## src/rtl/acc_pkg.sv

```systemverilog
// Shared constants for the accumulator logic stage: opcodes and FSM state codes.
package acc_pkg;

    localparam logic [3:0] OP_NOP  = 4'd0;
    localparam logic [3:0] OP_CLR  = 4'd1;
    localparam logic [3:0] OP_LOAD = 4'd2;
    localparam logic [3:0] OP_AND  = 4'd3;
    localparam logic [3:0] OP_OR   = 4'd4;
    localparam logic [3:0] OP_XOR  = 4'd5;
    localparam logic [3:0] OP_NOT  = 4'd6;
    localparam logic [3:0] OP_ADD  = 4'd7;
    localparam logic [3:0] OP_SUB  = 4'd8;
    // Opcodes above this value are illegal.
    localparam logic [3:0] OP_LAST = OP_SUB;

    localparam logic [1:0] ST_IDLE = 2'd0;
    localparam logic [1:0] ST_HOLD = 2'd1;
    localparam logic [1:0] ST_ERR  = 2'd2;

endpackage

```

## src/rtl/acc_logic_stage_if.sv

```systemverilog
// Handshake and result bus of the accumulator stage; the sat field exists only
// when ACC_SAT_EN is defined.
interface acc_logic_stage_if #(
    parameter int WIDTH = 4
) ();

    logic             in_valid;
    logic             in_ready;
    logic [3:0]       opcode;
    logic [WIDTH-1:0] operand;
    logic             out_valid;
    logic             out_ready;
    logic [WIDTH-1:0] acc;
    logic             carry;
    logic             zero;
    logic             overflow;
    logic             error;
`ifdef ACC_SAT_EN
    logic             sat;
`endif

    modport master (
        output in_valid, opcode, operand, out_ready,
        input  in_ready, out_valid, acc, carry, zero, overflow, error
`ifdef ACC_SAT_EN
        , input sat
`endif
    );

    modport slave (
        input  in_valid, opcode, operand, out_ready,
        output in_ready, out_valid, acc, carry, zero, overflow, error
`ifdef ACC_SAT_EN
        , output sat
`endif
    );

endinterface

```

## src/rtl/acc_gates.sv

```systemverilog
// Bitwise gate modules (AND/OR/XOR/NOT) that feed the accumulator stage.
module gate_and4 #(parameter int W = 4) (
    input  logic [W-1:0] inputA,
    input  logic [W-1:0] inputB,
    output logic [W-1:0] y
);
    assign y = inputA & inputB;
endmodule

module gate_or4 #(parameter int W = 4) (
    input  logic [W-1:0] inputA,
    input  logic [W-1:0] inputB,
    output logic [W-1:0] y
);
    assign y = inputA | inputB;
endmodule

module gate_xor4 #(parameter int W = 4) (
    input  logic [W-1:0] inputA,
    input  logic [W-1:0] inputB,
    output logic [W-1:0] y
);
    assign y = inputA ^ inputB;
endmodule

module gate_not4 #(parameter int W = 4) (
    input  logic [W-1:0] inputA,
    output logic [W-1:0] y
);
    assign y = ~inputA;
endmodule

```

## src/rtl/acc_logic_unit.sv

```systemverilog
// Combinational next-accumulator and flag computation; ACC_SAT_EN enables
// clamping of ADD/SUB on carry/borrow.
module acc_logic_unit #(
    parameter int WIDTH = 4
) (
    input  logic [3:0]       opcode_i,
    input  logic [WIDTH-1:0] acc_i,
    input  logic [WIDTH-1:0] operand_i,
    output logic [WIDTH-1:0] acc_o,
    output logic             carry_o,
    output logic             overflow_o,
`ifdef ACC_SAT_EN
    output logic             sat_o,
`endif
    output logic             illegal_o
);
    import acc_pkg::*;

    logic [WIDTH-1:0] and_w, or_w, xor_w, not_w;
    logic [WIDTH:0]   sum_w, dif_w;

    gate_and4 #(.W(WIDTH)) u_and (.inputA(acc_i), .inputB(operand_i), .y(and_w));
    gate_or4  #(.W(WIDTH)) u_or  (.inputA(acc_i), .inputB(operand_i), .y(or_w));
    gate_xor4 #(.W(WIDTH)) u_xor (.inputA(acc_i), .inputB(operand_i), .y(xor_w));
    gate_not4 #(.W(WIDTH)) u_not (.inputA(acc_i), .y(not_w));

    // Bit WIDTH of the extended difference is the unsigned borrow.
    assign sum_w     = {1'b0, acc_i} + {1'b0, operand_i};
    assign dif_w     = {1'b0, acc_i} - {1'b0, operand_i};
    assign illegal_o = (opcode_i > OP_LAST);

    function automatic logic sign_ovf(input logic a, input logic b, input logic r,
                                      input logic sub);
        return (sub ? (a != b) : (a == b)) && (r != a);
    endfunction

    always_comb begin
        acc_o      = acc_i;
        carry_o    = 1'b0;
        overflow_o = 1'b0;
`ifdef ACC_SAT_EN
        sat_o      = 1'b0;
`endif
        case (opcode_i)
            OP_CLR:  acc_o = '0;
            OP_LOAD: acc_o = operand_i;
            OP_AND:  acc_o = and_w;
            OP_OR:   acc_o = or_w;
            OP_XOR:  acc_o = xor_w;
            OP_NOT:  acc_o = not_w;
            OP_ADD: begin
                acc_o      = sum_w[WIDTH-1:0];
                carry_o    = sum_w[WIDTH];
                overflow_o = sign_ovf(acc_i[WIDTH-1], operand_i[WIDTH-1],
                                      sum_w[WIDTH-1], 1'b0);
`ifdef ACC_SAT_EN
                if (sum_w[WIDTH]) begin
                    acc_o = '1;
                    sat_o = 1'b1;
                end
`endif
            end
            OP_SUB: begin
                acc_o      = dif_w[WIDTH-1:0];
                carry_o    = dif_w[WIDTH];
                overflow_o = sign_ovf(acc_i[WIDTH-1], operand_i[WIDTH-1],
                                      dif_w[WIDTH-1], 1'b1);
`ifdef ACC_SAT_EN
                if (dif_w[WIDTH]) begin
                    acc_o = '0;
                    sat_o = 1'b1;
                end
`endif
            end
            default: acc_o = acc_i;
        endcase
    end

endmodule

```

## src/rtl/acc_logic_stage.sv

```systemverilog
// Registered accumulator stage with valid/ready handshake and one-entry result
// buffer; ACC_SAT_EN adds saturating ADD/SUB and the sat flag.
module acc_logic_stage #(
    parameter int WIDTH = 4
) (
    input logic              clk,
    input logic              rst,
    acc_logic_stage_if.slave bus
);
    import acc_pkg::*;

    logic [1:0]       state_q, state_d;
    logic [WIDTH-1:0] acc_q, acc_d, nxt_acc;
    logic             carry_q, carry_d, nxt_carry;
    logic             ovf_q, ovf_d, nxt_ovf;
    logic             zero_q, zero_d;
    logic             err_q, err_d;
    logic             illegal, accept, pop, take;
`ifdef ACC_SAT_EN
    logic             sat_q, sat_d, nxt_sat;
`endif

    acc_logic_unit #(.WIDTH(WIDTH)) u_unit (
        .opcode_i   (bus.opcode),
        .acc_i      (acc_q),
        .operand_i  (bus.operand),
        .acc_o      (nxt_acc),
        .carry_o    (nxt_carry),
        .overflow_o (nxt_ovf),
`ifdef ACC_SAT_EN
        .sat_o      (nxt_sat),
`endif
        .illegal_o  (illegal)
    );

    assign bus.in_ready  = (state_q == ST_HOLD) ? bus.out_ready : 1'b1;
    assign bus.out_valid = (state_q != ST_IDLE);
    assign accept        = bus.in_valid & bus.in_ready;
    assign pop           = bus.out_valid & bus.out_ready;

    // In ERR only a CLR is taken; elsewhere any legal accepted opcode is.
    assign take = accept & ~illegal &
                  ((state_q != ST_ERR) | (bus.opcode == OP_CLR));

    always_comb begin
        state_d = state_q;
        acc_d   = acc_q;
        carry_d = carry_q;
        ovf_d   = ovf_q;
        zero_d  = zero_q;
        err_d   = err_q;
`ifdef ACC_SAT_EN
        sat_d   = sat_q;
`endif
        if (take) begin
            state_d = ST_HOLD;
            acc_d   = nxt_acc;
            carry_d = nxt_carry;
            ovf_d   = nxt_ovf;
            zero_d  = (nxt_acc == '0);
            err_d   = 1'b0;
`ifdef ACC_SAT_EN
            sat_d   = nxt_sat;
`endif
        end else if (accept && illegal && state_q != ST_ERR) begin
            state_d = ST_ERR;
            err_d   = 1'b1;
        end else if (state_q == ST_HOLD && pop) begin
            state_d = ST_IDLE;
        end else if (state_q != ST_HOLD && state_q != ST_ERR) begin
            state_d = ST_IDLE;
        end
    end

    always_ff @(posedge clk) begin
        if (rst) begin
            state_q <= ST_IDLE;
            acc_q   <= '0;
            carry_q <= 1'b0;
            ovf_q   <= 1'b0;
            zero_q  <= 1'b1;
            err_q   <= 1'b0;
`ifdef ACC_SAT_EN
            sat_q   <= 1'b0;
`endif
        end else begin
            state_q <= state_d;
            acc_q   <= acc_d;
            carry_q <= carry_d;
            ovf_q   <= ovf_d;
            zero_q  <= zero_d;
            err_q   <= err_d;
`ifdef ACC_SAT_EN
            sat_q   <= sat_d;
`endif
        end
    end

    assign bus.acc      = acc_q;
    assign bus.carry    = carry_q;
    assign bus.overflow = ovf_q;
    assign bus.zero     = zero_q;
    assign bus.error    = err_q;
`ifdef ACC_SAT_EN
    assign bus.sat      = sat_q;
`endif

endmodule
```

## src/flat_wrapper.sv

```systemverilog
// flat-port wrapper written by rule: the top's interface ports become plain ports
module acc_logic_stage_flat import acc_pkg::*;
#(
    parameter int WIDTH = 4
)
  (clk, rst, bus_in_valid, bus_opcode, bus_operand, bus_out_ready, bus_in_ready, bus_out_valid, bus_acc, bus_carry, bus_zero, bus_overflow, bus_error);
  acc_logic_stage_if #(.WIDTH(WIDTH)) bus_i ();
  input logic clk;
  input logic rst;
  input wire logic [$bits(bus_i.in_valid)-1:0] bus_in_valid;
  input wire logic [$bits(bus_i.opcode)-1:0] bus_opcode;
  input wire logic [$bits(bus_i.operand)-1:0] bus_operand;
  input wire logic [$bits(bus_i.out_ready)-1:0] bus_out_ready;
  output wire logic [$bits(bus_i.in_ready)-1:0] bus_in_ready;
  output wire logic [$bits(bus_i.out_valid)-1:0] bus_out_valid;
  output wire logic [$bits(bus_i.acc)-1:0] bus_acc;
  output wire logic [$bits(bus_i.carry)-1:0] bus_carry;
  output wire logic [$bits(bus_i.zero)-1:0] bus_zero;
  output wire logic [$bits(bus_i.overflow)-1:0] bus_overflow;
  output wire logic [$bits(bus_i.error)-1:0] bus_error;
  assign bus_i.in_valid = bus_in_valid;
  assign bus_i.opcode = bus_opcode;
  assign bus_i.operand = bus_operand;
  assign bus_i.out_ready = bus_out_ready;
  assign bus_in_ready = bus_i.in_ready;
  assign bus_out_valid = bus_i.out_valid;
  assign bus_acc = bus_i.acc;
  assign bus_carry = bus_i.carry;
  assign bus_zero = bus_i.zero;
  assign bus_overflow = bus_i.overflow;
  assign bus_error = bus_i.error;
  acc_logic_stage #(.WIDTH(WIDTH)) u_core (.clk(clk), .rst(rst), .bus(bus_i));
endmodule
```

## config.mk

```make
export PLATFORM = ihp-sg13g2
export DESIGN_NAME = acc_logic_stage_flat
export DESIGN_NICKNAME = d
export VERILOG_FILES = /design/src/rtl/acc_pkg.sv /design/src/rtl/acc_logic_stage_if.sv /design/src/rtl/acc_gates.sv /design/src/rtl/acc_logic_unit.sv /design/src/rtl/acc_logic_stage.sv /design/src/flat_wrapper.sv
export SDC_FILE = /design/constraint.sdc
export NUM_CORES = 1
export LEC_CHECK = 0
export ABC_AREA = 0
export BUFFER_PORTS_ARGS = -buffer_cell sg13g2_buf_2
export CAP_MARGIN = 0
export CORE_AREA = 20 20 83 86
export DETAILED_ROUTE_END_ITERATION = 12
export DIE_AREA = 0 0 103 106
export PLACE_DENSITY_LB_ADDON = 0.08
export SLEW_MARGIN = 15
export SYNTH_ARGS = -nofsm -noshare
export SYNTH_HDL_FRONTEND = slang
export SYNTH_SLANG_ARGS = --single-unit
export TNS_END_PERCENT = 100
```

## constraint.sdc

```tcl
create_clock -name clk -period 1.09 [get_ports clk]
set_input_delay 0 -clock clk [delete_from_list [all_inputs] [get_ports clk]]
set_output_delay 0 -clock clk [all_outputs]
set_load 0.02 [all_outputs]
```

Yosys cells after proc, flatten, opt, wreduce, memory -nomap -nowiden

Cells that the tools add are included.

Eq/ne operators: 15
Mux-type cells: 8
Bitwise gates (word level): 10
Shift-type cells: 0
Magnitude comparators: 1
Multipliers: 0
$add $sub $neg: 2
Reductions and logical operators: 11
Divide/modulo/power cells: 0

Operator list:

| operator           | count |
|---|---|
| $pmux 4 s8         | 1 |
| $eq 4x3->1 const B | 4 |
| $eq 4x2->1 const B | 2 |
| $logic_and 1x1->1  | 6 |
| $mux 2             | 3 |
| $add 4x4->5        | 1 |
| $sub 4x4->5        | 1 |
| $and 1x1->1        | 4 |
| $and 4x4->4        | 1 |
| $eq 4x1->1 const B | 1 |
| $eq 4x4->1 const B | 1 |
| $gt 4x4->1 const B | 1 |
| $logic_not 4->1    | 1 |
| $not 4->4          | 1 |
| $or 4x4->4         | 1 |
| $pmux 1 s2         | 2 |
| $reduce_bool 4->1  | 1 |
| $xor 4x4->4        | 1 |
| $ne 1x1->1         | 3 |
| $reduce_bool 3->1  | 1 |
| $eq 2x1->1 const B | 1 |
| $mux 1             | 2 |
| $ne 2x1->1 const B | 1 |
| $ne 2x2->1 const B | 1 |
| 5 further kinds    | 5 |

Output and inout port bits: 10
Logic and storage cells: 54
Input port bits: 12
Latch bits: 0
Bits in registers: 10
Memory bits (read-only): 0
Bits in writable memories: 0
Memories: 0

Logic depth before layout (Yosys ltp)

Word-level depth: 7
Gate-level depth with buffers: 9
Depth with buffers taken out: 7

Cells and area by module

A second synthesis with hierarchy kept.

Cell total of the unflattened synthesis: 191
Area, all modules: 2514.6 um2

Modules (own cells, without submodules):

| module          | area an instance (um2) | seq. area each (um2) | cells each | times used |
|---|---|---|---|---|
| acc_logic_unit  | 1375.1                 | 0.0                  | 119        | 1 |
| acc_logic_stage | 979.8                  | 489.9                | 56         | 1 |
| gate_xor4       | 58.1                   | 0.0                  | 4          | 1 |
| gate_and4       | 36.3                   | 0.0                  | 4          | 1 |
| gate_or4        | 36.3                   | 0.0                  | 4          | 1 |
| gate_not4       | 29.0                   | 0.0                  | 4          | 1 |

Worst setup path after synthesis

Ideal clock, no wire load.

Kind: reg2reg
Start point: register u_core.acc_q[1] (netlist: u_core.bus.acc[1])
End point: register u_core.zero_q (netlist: u_core.bus.zero)
Clock period less this slack: 1.234 ns
Cell stages (with the launch flop): 9
Buffers on the path: 1
Setup slack: -0.144 ns
Data arrival time: 1.108 ns
Data required time: 0.963 ns
Setup time: 0.127 ns
Cell sequence: dfrbpq_1 > buf_2 > a22oi_1 > o21ai_1 > nand3_1 > xor2_1 > a221oi_1 > inv_1 > o21ai_1

Longest elaborated chain between the ends: 3
Elaborated cells between the ends (all ways): 8
Those cells by class: 2 x add/sub; 1 x mux; 4 x bitwise; 1 x reduce/logical

Ends and longest elaborated chain:

| item                                | line                  | text |
|---|---|---|
| from (decl)                         | acc_logic_stage.sv:13 | `logic [WIDTH-1:0] acc_q, acc_d, nxt_acc;` |
| from (signal assigned)              | acc_logic_stage.sv:78 | `acc_q <= '0;` |
| from (signal assigned)              | acc_logic_stage.sv:88 | `acc_q <= acc_d;` |
| $sub 4x4->5 (tied with other cells) | acc_logic_unit.sv:29  | `assign dif_w = {1'b0, acc_i} - {1'b0, operand_i};` |
| $pmux 4 s8 (*)                      | acc_logic_unit.sv:44  | `case (opcode_i)` |
| $logic_not 4->1 (*)                 | acc_logic_stage.sv:60 | `zero_d = (nxt_acc == '0);` |
| to (signal assigned)                | acc_logic_stage.sv:91 | `zero_q <= zero_d;` |
| to (decl)                           | acc_logic_stage.sv:16 | `logic zero_q, zero_d;` |

Mark *: on every way between the ends. The rest lies on a longest branch, timed or not.
A chain may end at the register's enable or synchronous reset.

Worst setup path in the final report

Ends and elaborated chain as after synthesis.

==> summary.md <==
| Metric | Value |
|---|---|
| Final-stage net count | `about 220` |
| Maximum clock path buffer count | `2` |
| Port bufs | `21` |
| Reg2Reg Setup Slack | `-0.07 ns` |
| Die extent in x | `103 um` |
| Syn avg cell area | `12.3 sq um` |
| Wire length on Metal2 | `2530 um` |
| Run status | `complete, but fails checks` |
| Switching power total | `0.258 mW` |
| Crit end category | `flop` |
| HPWL Detailed | `3560 um` |
| Routed length on Metal4 | `76 um` |
| Lkg Pwr | `92.6 nW` |
| H-tree depth | `1` |
| Synth Flop Type | `dfrbpq_1` |
| Max-Cap Viols | `0` |
| Wire length per cell | `20.4 um` |
| Cell taking the most area after synthesis | `dfrbpq_1` |
| Die area | `10,900 sq um` |
| Layout cell share with drive strength beyond 1 | `20.6%` |
| Tap Cells | `0` |
| Num CTS Buffers | `3` |
| WS Path Type | `flop to flop` |
| Final ANT Viol Nets | `0` |
| Die height | `approximately 110 um` |
| Worst-path maximum fanout | `6` |
| Skew final | `0.00288 ns` |
| Gpl congestion | `0.474` |
| Clk Latency, worst-skew pair | `roughly 0.16 ns` |
| Max-fanout violation count | `0` |
| F_max | `860 MHz` |
| Total power | `0.970 mW` |
| Synth Instances | `approximately 160` |
| Area Overhead vs Synth | `25.0%` |
| Most numerous cell in the Yosys netlist | `o21ai_1` |
| GRT Resource Usage Total | `about 5.8%` |
| # setup viols final | `5` |
| Final Max Slew Viols | `0` |
| Clock tree from TritonCTS | `built` |
| Vias in the first global route | `about 1,200` |
| Most frequent cells after synthesis | `o21ai_1, nand2_1, a21oi_1, nor2_1, dfrbpq_1` |
| DR WL Metal3 | `~1700 um` |
| Capturing point of the worst reg2reg path | `u_core.bus.zero$_SDFFE_PP1P_` |
| Arr. time, crit path | `1.20 ns` |
| Reg2Reg Launch Point | `u_core.bus.acc[1]$_SDFFE_PP0P_` |
| Synth warn | `1` |
| Slew margin rel. | `89.1%` |
| I/O Pins | `22` |
| Remaining Overflow, GRT | `0` |
| Multi-input logic area | `1290 sq um` |
| Aggregate routed wire length | `4270 um` |
| Startpoint Class | `flop` |
| Int Pwr | `0.712 mW` |
| Number of diodes | `0` |
| Register Area | `roughly 490 sq um` |
| Clock power frac | `15.0%` |
| Synth Cell Area | `1910 sq um` |
| Final instance count without filler cells | `209` |
| CTS Root Cell | `buf_2` |
| Final hold violation count | `0` |
| RSZ-0062 raised after global routing | `true` |
| Hold Path Class | `input port to flop` |
| Power Density | `407 nW/um^2` |
| Hold_ws | `0.0816 ns` |
| Comb power frac | `30.1%` |
| Initial DRC Count | `73` |
| Hold Path Sink | `u_core.state_q[0]$_SDFFE_PP0P_` |
| Flops & latches, synth | `10` |
| Sequential fraction of the synthesis area | `25.7%` |
| Vias per Instance | `around 5.8` |
| Largest net degree at the start of global routing | `9` |
| Layout fillers | `237` |
| Site Rows | `16` |
| Ranking of synthesized cells by area | `dfrbpq_1, o21ai_1, a21oi_1` |
| Worst-case reg-to-reg path depth | `7` |
| Antenna violations before repair | `0` |
| Post-route design area | `2380 sq um` |
| Top-area cell type share of the netlist area | `25.7%` |
| Placed cell area | `2290 sq um` |
| DR vias | `1,212` |
| Placeable Area | `between 3000 and 4000 sq um` |
| First-pass GRT wire length | `7230 um` |
| CTS Sinks | `10` |
| Placed Cells incl. Taps | `approximately 200` |
| Crit path required time | `1.13 ns` |
| Drc violations | `0` |
| Initial Utilization | `50.5%` |
| VDD IR max | `3.79 mV` |
| Sw frac | `26.6%` |
| Setup total negative slack | `-0.180 ns` |
| Worst-Margin Slew | `0.274 ns` |
| Fin util | `63.2%` |
| Final period utilization | `107%` |
| Final worst slack | `-0.0730 ns` |
| Violated checks | `setup timing` |
| Synth cell types | `32` |
| CTS clk-pin slew, worst paths | `0.06 ns` |
| Hold Path Stages | `4` |
| Drt pass-1 iters | `4` |
| HP Start | `bus_out_ready` |
| Period minus WS final | `between 1 and 1.5 ns` |
| Sequential group share of total power | `about 55%` |
| Pre-CTS setup slack | `-0.135 ns` |
[cells by family after synthesis]
logic type      count (synthesis)  synth area share (%)
buf+inv                        20                  8.09
other cells                     1                 0.381
compound gates                 43                  22.9
xor+xnor                        9                  6.85
flops                          10                  25.7
simple gates                   70                  34.2
mux                             2                  1.90
[critical path, cell delays in order (launching register included)]
cell	delay (ns)
dfrbpq_2	0.22
a22oi_1	0.10
o21ai_1	0.15
nand3_1	0.12
xor2_1	0.12
a221oi_1	0.18
inv_1	0.06
o21ai_1	0.10
[worst max path at each step]
stage                                        start                      endpoint  slack [ns]  cells past startpoint
floorplan           u_core.bus.acc[1]$_SDFFE_PP0P_  u_core.bus.zero$_SDFFE_PP1P_       -0.05                      8
global placement    u_core.bus.acc[0]$_SDFFE_PP0P_  u_core.bus.zero$_SDFFE_PP1P_       -0.09                      7
detailed placement  u_core.bus.acc[0]$_SDFFE_PP0P_  u_core.bus.zero$_SDFFE_PP1P_       -0.13                      7
CTS                 u_core.bus.acc[1]$_SDFFE_PP0P_  u_core.bus.zero$_SDFFE_PP1P_       -0.06                      7
global route        u_core.bus.acc[1]$_SDFFE_PP0P_  u_core.bus.zero$_SDFFE_PP1P_       -0.19                      7
finish              u_core.bus.acc[1]$_SDFFE_PP0P_  u_core.bus.zero$_SDFFE_PP1P_       -0.07                      7
[state kept, by name, indices dropped and copies added (netlist names)]
name / count
u_core.bus.acc: 4
u_core.bus.error: 1
u_core.state_q: 2
u_core.bus.carry: 1
u_core.bus.zero: 1
u_core.bus.overflow: 1
[routing by layer]
metal | share of wire (%) | vias up | track usage, %
Metal5 | 0 | - | 0
Metal4 | 1.8 | 0 | 0
Metal1 | - | 644 | -
Metal3 | 39 | 18 | 7.97
Metal2 | 59 | 550 | 16.4
[area by class of cell]
type                       count  area share, %
inverter                       9           2.05
clock buffer                   4           1.45
tie                           10           3.04
timing repair buffer          52           18.6
sequential                    10           20.7
multi-input combinational    124           54.1
[layout by cell type (no fill, tap or decap), types with 5 or more instances in the layout]
master     n
tiehi     10
inv_1      9
a21oi_1   10
buf_2     26
buf_1     28
nand2b_1   6
nand2_1   13
dfrbpq_1   8
nand3_1    7
xnor2_1    7
a221oi_1   5
o21ai_1   18
nor2_1    10
[power by group through the flow]
stage	clock network (mW)	logic [mW]	registers (mW)
floorplan	0	0.186	0.550
global placement	0	0.272	0.541
detailed placement	0	0.279	0.542
CTS	0.150	0.289	0.533
global route	0.163	0.326	0.534
finish	0.145	0.292	0.533
[repair_timing]
| action | CTS | global route |
|---|---|---|
| hold buffers | 1 | 0 |
| pin swaps | 12 | 2 |
| setup endpoints to repair | 4 | 6 |
| endpoints found under the hold margin | 1 | 0 |
| setup buffers | 1 | 0 |
| resized for setup | 7 | 2 |
Note: power is estimated with default switching activity, not from simulation.
